### src/rtl/frame_buffer_reader_pkg.sv
// Shared types and sizing helpers for the frame buffer scan-out reader.
// Optional continuous-scan mode is enabled by defining FB_READER_LOOP_EN.
package frame_buffer_reader_pkg;

    typedef enum logic [1:0] {
        IDLE  = 2'd0,
        READ  = 2'd1,
        DRAIN = 2'd2
    } state_e;

    typedef struct packed {
        logic sof;
        logic eol;
        logic eof;
    } flags_t;

    localparam int FLAG_W       = 3;
    localparam int DEF_H_ACTIVE = 320;
    localparam int DEF_V_ACTIVE = 240;
    localparam int FRAME_PIXELS = DEF_H_ACTIVE * DEF_V_ACTIVE;
    localparam int X_W          = $clog2(DEF_H_ACTIVE);
    localparam int Y_W          = $clog2(DEF_V_ACTIVE);

    // Counter width that stays legal for a 1-pixel/1-line raster.
    function automatic int cnt_w(input int n);
        return (n > 1) ? $clog2(n) : 1;
    endfunction

endpackage

### src/rtl/fb_reader_skid_fifo.sv
// Two-entry FIFO holding captured pixels plus their raster flags.
module fb_reader_skid_fifo #(
    parameter int WIDTH = 19
) (
    input  logic             clk_i,
    input  logic             resetn_i,
    input  logic             flush_i,
    input  logic             push_i,
    input  logic             pop_i,
    input  logic [WIDTH-1:0] din_i,
    output logic [WIDTH-1:0] dout_o,
    output logic [1:0]       count_o
);

    logic [WIDTH-1:0] ent0_q, ent0_d, ent1_q, ent1_d;
    logic             wr_ptr_q, wr_ptr_d, rd_ptr_q, rd_ptr_d;
    logic [1:0]       count_q, count_d;

    // Storage and register state; reset clears payload so outputs idle at zero.
    always_ff @(posedge clk_i) begin
        if (!resetn_i) begin
            ent0_q   <= {WIDTH{1'b0}};
            ent1_q   <= {WIDTH{1'b0}};
            wr_ptr_q <= 1'b0;
            rd_ptr_q <= 1'b0;
            count_q  <= 2'd0;
        end else begin
            ent0_q   <= ent0_d;
            ent1_q   <= ent1_d;
            wr_ptr_q <= wr_ptr_d;
            rd_ptr_q <= rd_ptr_d;
            count_q  <= count_d;
        end
    end

    // Pointer/occupancy update; flush wins over a concurrent push or pop.
    always_comb begin
        ent0_d   = ent0_q;
        ent1_d   = ent1_q;
        wr_ptr_d = wr_ptr_q;
        rd_ptr_d = rd_ptr_q;
        count_d  = count_q;
        if (flush_i) begin
            wr_ptr_d = 1'b0;
            rd_ptr_d = 1'b0;
            count_d  = 2'd0;
        end else begin
            if (push_i) begin
                if (wr_ptr_q) begin
                    ent1_d = din_i;
                end else begin
                    ent0_d = din_i;
                end
                wr_ptr_d = ~wr_ptr_q;
            end else begin
                wr_ptr_d = wr_ptr_q;
            end
            if (pop_i) begin
                rd_ptr_d = ~rd_ptr_q;
            end else begin
                rd_ptr_d = rd_ptr_q;
            end
            case ({push_i, pop_i})
                2'b10:   count_d = count_q + 2'd1;
                2'b01:   count_d = count_q - 2'd1;
                default: count_d = count_q;
            endcase
        end
    end

    assign dout_o  = rd_ptr_q ? ent1_q : ent0_q;
    assign count_o = count_q;

endmodule

### src/rtl/frame_buffer_reader.sv
// Raster scan-out master: issues frame buffer reads, absorbs the 1-cycle read
// latency and streams pixels with sof/eol/eof. FB_READER_LOOP_EN = continuous scan.
module frame_buffer_reader
    import frame_buffer_reader_pkg::*;
#(
    parameter int                    ADDR_WIDTH = 32,
    parameter int                    DATA_WIDTH = 16,
    parameter int                    H_ACTIVE   = 320,
    parameter int                    V_ACTIVE   = 240,
    parameter logic [ADDR_WIDTH-1:0] BASE_ADDR  = {ADDR_WIDTH{1'b0}}
) (
    input  logic                  clk_i,
    input  logic                  resetn_i,
    input  logic                  start_i,
    input  logic                  abort_i,
    output logic [ADDR_WIDTH-1:0] addr_rd_o,
    input  logic [DATA_WIDTH-1:0] fb_data_i,
    output logic [DATA_WIDTH-1:0] m_data_o,
    output logic                  m_valid_o,
    input  logic                  m_ready_i,
    output logic                  m_sof_o,
    output logic                  m_eol_o,
    output logic                  m_eof_o,
    output logic                  busy_o,
    output logic                  done_o
);

    localparam int X_CW  = cnt_w(H_ACTIVE);
    localparam int Y_CW  = cnt_w(V_ACTIVE);
    localparam int ENT_W = DATA_WIDTH + FLAG_W;
    localparam logic [X_CW-1:0] X_LAST = X_CW'(H_ACTIVE - 1);
    localparam logic [Y_CW-1:0] Y_LAST = Y_CW'(V_ACTIVE - 1);

    state_e                state_q, state_d;
    logic [X_CW-1:0]       x_q, x_d;
    logic [Y_CW-1:0]       y_q, y_d;
    logic [ADDR_WIDTH-1:0] addr_q, addr_d;
    logic                  inflight_q, inflight_d;
    flags_t                iss_flags_q, iss_flags_d;

    logic [ENT_W-1:0]      fifo_dout_s;
    logic [1:0]            fifo_cnt_s;
    flags_t                head_flags_s;
    logic                  m_valid_s, pop_s, rd_en_s, busy_s, done_s;
    logic                  last_x_s, last_y_s;
    logic [2:0]            occ_s;

    assign last_x_s     = (x_q == X_LAST);
    assign last_y_s     = (y_q == Y_LAST);
    assign head_flags_s = flags_t'(fifo_dout_s[ENT_W-1:DATA_WIDTH]);

    // State register: raster counters, address pointer and the read pipeline stage.
    always_ff @(posedge clk_i) begin
        if (!resetn_i) begin
            state_q     <= IDLE;
            x_q         <= {X_CW{1'b0}};
            y_q         <= {Y_CW{1'b0}};
            addr_q      <= BASE_ADDR;
            inflight_q  <= 1'b0;
            iss_flags_q <= flags_t'(3'b000);
        end else begin
            state_q     <= state_d;
            x_q         <= x_d;
            y_q         <= y_d;
            addr_q      <= addr_d;
            inflight_q  <= inflight_d;
            iss_flags_q <= iss_flags_d;
        end
    end

    // Next-state: advance the raster on each issued read; abort forces IDLE.
    always_comb begin
        state_d         = state_q;
        x_d             = x_q;
        y_d             = y_q;
        addr_d          = addr_q;
        iss_flags_d.sof = (x_q == {X_CW{1'b0}}) && (y_q == {Y_CW{1'b0}});
        iss_flags_d.eol = last_x_s;
        iss_flags_d.eof = last_x_s && last_y_s;
        case (state_q)
            IDLE: begin
                if (start_i) begin
                    state_d = READ;
                end else begin
                    state_d = IDLE;
                end
            end
            READ: begin
                if (rd_en_s) begin
                    addr_d = addr_q + ADDR_WIDTH'(1'b1);
                    if (last_x_s) begin
                        x_d = {X_CW{1'b0}};
                        if (last_y_s) begin
`ifdef FB_READER_LOOP_EN
                            // Wrap straight into the next frame so no bubble appears.
                            y_d    = {Y_CW{1'b0}};
                            addr_d = BASE_ADDR;
`else
                            state_d = DRAIN;
`endif
                        end else begin
                            y_d = y_q + Y_CW'(1'b1);
                        end
                    end else begin
                        x_d = x_q + X_CW'(1'b1);
                    end
                end else begin
                    state_d = READ;
                end
            end
            DRAIN: begin
                if (pop_s && head_flags_s.eof) begin
                    state_d = IDLE;
                end else begin
                    state_d = DRAIN;
                end
            end
            default: state_d = IDLE;
        endcase
        if (abort_i) begin
            state_d    = IDLE;
            inflight_d = 1'b0;
        end else begin
            inflight_d = rd_en_s;
        end
        // Park the pointer at the frame origin whenever the scan is idle.
        if (state_d == IDLE) begin
            x_d    = {X_CW{1'b0}};
            y_d    = {Y_CW{1'b0}};
            addr_d = BASE_ADDR;
        end else begin
            addr_d = addr_d;
        end
    end

    // Outputs: read issue keeps FIFO + in-flight at most two, counting this cycle's pop.
    always_comb begin
        m_valid_s = (fifo_cnt_s != 2'd0);
        pop_s     = m_valid_s && m_ready_i;
        occ_s     = {1'b0, fifo_cnt_s} - {2'b00, pop_s} + {2'b00, inflight_q};
        done_s    = pop_s && head_flags_s.eof && !abort_i;
        rd_en_s   = 1'b0;
        busy_s    = 1'b0;
        case (state_q)
            IDLE: begin
                rd_en_s = 1'b0;
                busy_s  = 1'b0;
            end
            READ: begin
                rd_en_s = (occ_s < 3'd2);
                busy_s  = 1'b1;
            end
            DRAIN: begin
                rd_en_s = 1'b0;
                busy_s  = 1'b1;
            end
            default: begin
                rd_en_s = 1'b0;
                busy_s  = 1'b0;
            end
        endcase
    end

    fb_reader_skid_fifo #(
        .WIDTH(ENT_W)
    ) u_fifo (
        .clk_i   (clk_i),
        .resetn_i(resetn_i),
        .flush_i (abort_i),
        .push_i  (inflight_q),
        .pop_i   (pop_s),
        .din_i   ({iss_flags_q, fb_data_i}),
        .dout_o  (fifo_dout_s),
        .count_o (fifo_cnt_s)
    );

    assign addr_rd_o = addr_q;
    assign m_valid_o = m_valid_s;
    assign m_data_o  = fifo_dout_s[DATA_WIDTH-1:0];
    assign m_sof_o   = m_valid_s & head_flags_s.sof;
    assign m_eol_o   = m_valid_s & head_flags_s.eol;
    assign m_eof_o   = m_valid_s & head_flags_s.eof;
    assign busy_o    = busy_s;
    assign done_o    = done_s;

endmodule

### config.mk
export PLATFORM = asap7
export DESIGN_NAME = frame_buffer_reader
export DESIGN_NICKNAME = d
export VERILOG_FILES = /design/src/rtl/frame_buffer_reader_pkg.sv /design/src/rtl/fb_reader_skid_fifo.sv /design/src/rtl/frame_buffer_reader.sv
export SDC_FILE = /design/constraint.sdc
export NUM_CORES = 1
export LEC_CHECK = 0
export BUFFER_PORTS_ARGS = -buffer_cell BUFx2_ASAP7_75t_R
export CORE_UTILIZATION = 56
export CORNER = BC
export DETAILED_ROUTE_END_ITERATION = 8
export PLACE_DENSITY = 0.89
export SYNTH_ARGS = -nofsm -noshare
export SYNTH_HDL_FRONTEND = slang
export SYNTH_SLANG_ARGS = --single-unit
### constraint.sdc
# times in ps, capacitances in fF
create_clock -name clk_i -period 430 [get_ports clk_i]
set_clock_uncertainty 20 [all_clocks]
set_input_delay 86 -clock clk_i [delete_from_list [all_inputs] [get_ports clk_i]]
set_output_delay 86 -clock clk_i [all_outputs]
set_load 3 [all_outputs]
==> metrics.md <==
| Metric | Value |
|---|---|
| Outcome | `complete, no violations` |
| Gr busiest metal | `M2` |
| Hold_ws | `approximately 28 ps` |
| Avg Cell Area, Syn | `between 0.1 and 0.15 um2` |
| Crit path max-delay family | `buffers and inverters` |
| Final count of hold timing violations | `0` |
| First-pass GRT wire length | `1970 um` |
| Post-synth top area cell | `DFFHQNx1` |
| Fraction of layout cells with a size suffix above 1 | `37.1%` |
| FF+latch area | `28.3 um2` |
| Slew @ Worst Pin | `around 140 ps` |
| Adder-cell share of the synthesized area | `0%` |
| Die area | `167 um2` |
| Crit start category | `register` |
| First-pass DRT Iterations | `4` |
| Yosys cell types | `26` |
| MaxCap Viol Count | `0` |
| HP Class | `register to register` |
| CTS Root Cell | `BUFx4` |
| Yosys warnings | `1` |
| Site Rows | `40` |
| # resized after CTS | `0` |
| Starting Density | `56.9%` |
| Simple-Gate Fraction of Synth Area | `29.8%` |
| GPL Wtd Cong | `between 0.5 and 0.6` |
| Post-route ant nets | `0` |
| Crit path kind | `register to output port` |
| Largest family of logic cells by synthesized area | `simple AND/OR/NAND/NOR gates` |
| CP cell instances | `INVx2 -> AO21x1 -> OR3x1 -> INVx1 -> BUFx2` |
| CP max stage delay | `a little under 60 ps` |
| M3 GRT Util | `17.4%` |
| Post-synthesis cell area | `66.7 um2` |
| Die Y-Extent | `12.9 um` |
| Fmax | `~3000 MHz` |
| Final Setup Violations | `0` |
| Slew margin rel. | `56.1%` |
| Wirelength, routed | `around 1200 um` |
| Post-synthesis xor/xnor area fraction | `4.37%` |
| CTS Buf Count | `9` |
| Buf/Inv on CP | `3` |
| CTS clk-pin slew, worst paths | `21 ps` |
| Period utilization | `between 70 and 80%` |
| Sum Neg Setup Slack | `0 ps` |
| DP Wirelength | `847 um` |
| Max rail drop VDD | `6.41 mV` |
| Synthesized flop and latch total | `97` |
| Postcts setup bufs | `0` |
| H-Tree Depth | `3` |
| Io pins | `between 70 and 80` |
| Clock Tree Buf Depth | `2` |
| WL per Instance | `1.83 um` |
| Compound-Gate Fraction of Synth Area | `16.6%` |
| M2 usage | `20.0%` |
| Final min period | `about 330 ps` |
| Nets | `585` |
| Port buffer count | `between 70 and 80` |
| CP Data Arrival Time | `228 ps` |
| Total grt overflow | `0` |
| Vias post-DR | `approximately 4600` |
| CP Max Fanout | `17` |
| Critical Path RT | `324 ps` |
| CP max-delay cell | `DFFHQNx1` |
| Setup crit end kind | `output port` |
| Area of the multi-input gates | `around 34 um2` |
| Setup slack after layout | `96.1 ps` |
| Total GRT Usage | `8.89%` |
| Vias in the first global route | `4489` |
| DRC Markers | `0` |
| Vias per inst | `7.17` |
| Ant diodes | `0` |
| Post-Syn Instances | `roughly 500` |
| Clock Sinks | `97` |
| Grt M4 use | `2.45%` |
| P_leak | `roughly 48 nW` |
| Post-route cell area | `74.4 um2` |
| Yosys top cell area share | `approximately 42%` |
| Initial DRC Count | `about 110` |
| DP Area | `between 70 and 80 um2` |
| Sequential share of the synthesized area | `42.4%` |
| Largest net degree at the start of global routing | `50` |
| PwrDens | `8140 nW/um2` |
| Dpl ws | `116 ps` |
| RSZ-0062 raised after global routing | `false` |
| Tot Pwr | `606 uW` |
| Slew Limit Fails | `0` |
| Die width | `12.9 um` |
| CTS tree | `done` |
| Post-CTS Hold Buffers | `0` |
| Syn_nets | `529` |
| Core box area | `117 um2` |
| Largest cells by area after synthesis | `DFFHQNx1, OA211x2, NAND2x1` |
| Clock latency at the later pin of the worst-skew pair | `49 ps` |
| FILL cells | `about 600` |
| Synth-to-Final Area Change | `11.6%` |
[worst min-delay path, stage by stage, from the launching register on]
cell      delay (ps)
DFFHQNx1          43
OAI21x1            7
AND3x1            12
[stage by stage]
| stage | util [%] | instances |
|---|---|---|
| 2_1_floorplan | - | 508 |
| 3_3_place_gp | 61.7 | 633 |
| 3_5_place_dp | 61.7 | 633 |
| 4_1_cts | 63.5 | 646 |
| 5_1_grt | 63.5 | 646 |
| 6_report | 63.5 | 646 |
[registers in the layout, indices dropped and copies added, names as in the netlist]
signal	cells
addr_rd_o	32
inflight_q	1
iss_flags_q	3
state_q	2
u_fifo.count_o	2
u_fifo.ent0_q	19
u_fifo.ent1_q	19
u_fifo.rd_ptr_q	1
u_fifo.wr_ptr_q	1
x_q	9
y_q	8
[cells in the final DEF (no fill, tap or decap), types with 3 or more instances in the layout]
cell type   n
OR2x2      12
AND3x1     37
OAI21x1    24
XOR2x2      3
AOI21x1    19
OR3x1      29
NOR2x1      5
BUFx2      74
BUFx4       9
OR4x1      20
OR5x1      16
BUFx3       4
OA211x2    45
XNOR2x2    13
AND5x1      3
INVx1      46
AND2x2     36
DFFHQNx1   97
OA21x2      6
NAND2x1    55
[synthesized netlist by cell type, drive strengths merged]
cell type / count
AO21: 2
OR2: 12
OR3: 30
AND5: 3
OA21: 6
NAND2: 55
OA211: 45
DFFHQN: 97
AND3: 39
BUF: 33
OAI21: 24
XNOR2: 15
OR5: 16
AND2: 36
AOI21: 19
AND4: 1
INV: 47
NOR2: 5
OR4: 20
XOR2: 3
[per-layer routing]
layer / wire length [um] / share of wire, %
M7: 0 / 0
M6: 0 / 0
M5: 55 / 4.6
M4: 108 / 9.1
M3: 564 / 48
M2: 455 / 38
[power by group]
| part | total [mW] | internal, mW | leakage, nW | switching (mW) |
|---|---|---|---|---|
| combinational | 0.0227 | 0.0101 | 29.6 | 0.0126 |
| clock | 0.241 | 0.133 | 1.91 | 0.108 |
| sequential | 0.341 | 0.340 | 16.0 | 0.00154 |
[cell type report]
class / instances / area share (%)
sequential: 97 / 38.0
multi-input combinational: 331 / 45.5
tap: 80 / 3.13
timing repair buffer: 78 / 7.72
clock buffer: 13 / 2.88
inverter: 47 / 2.78
[path summary, 6_finish.rpt]
check | start | depth (start not counted) | slack (ps) | to
max reg2reg | u_fifo.rd_ptr_q | 5 | 131 | y_q[5]
min reg2reg | addr_rd_o[29] | 2 | 28 | addr_rd_o[29]
min | addr_rd_o[29] | 2 | 28 | addr_rd_o[29]
max | u_fifo.rd_ptr_q | 5 | 96 | done_o
[cell families (layout without fill, tap and decap cells)]
group / Yosys count / after routing
buf+inv: 80 / 138
xor+xnor: 18 / 18
simple gates: 217 / 217
flops: 97 / 97
compound gates: 96 / 96
Note: power is estimated with default switching activity, not from simulation.
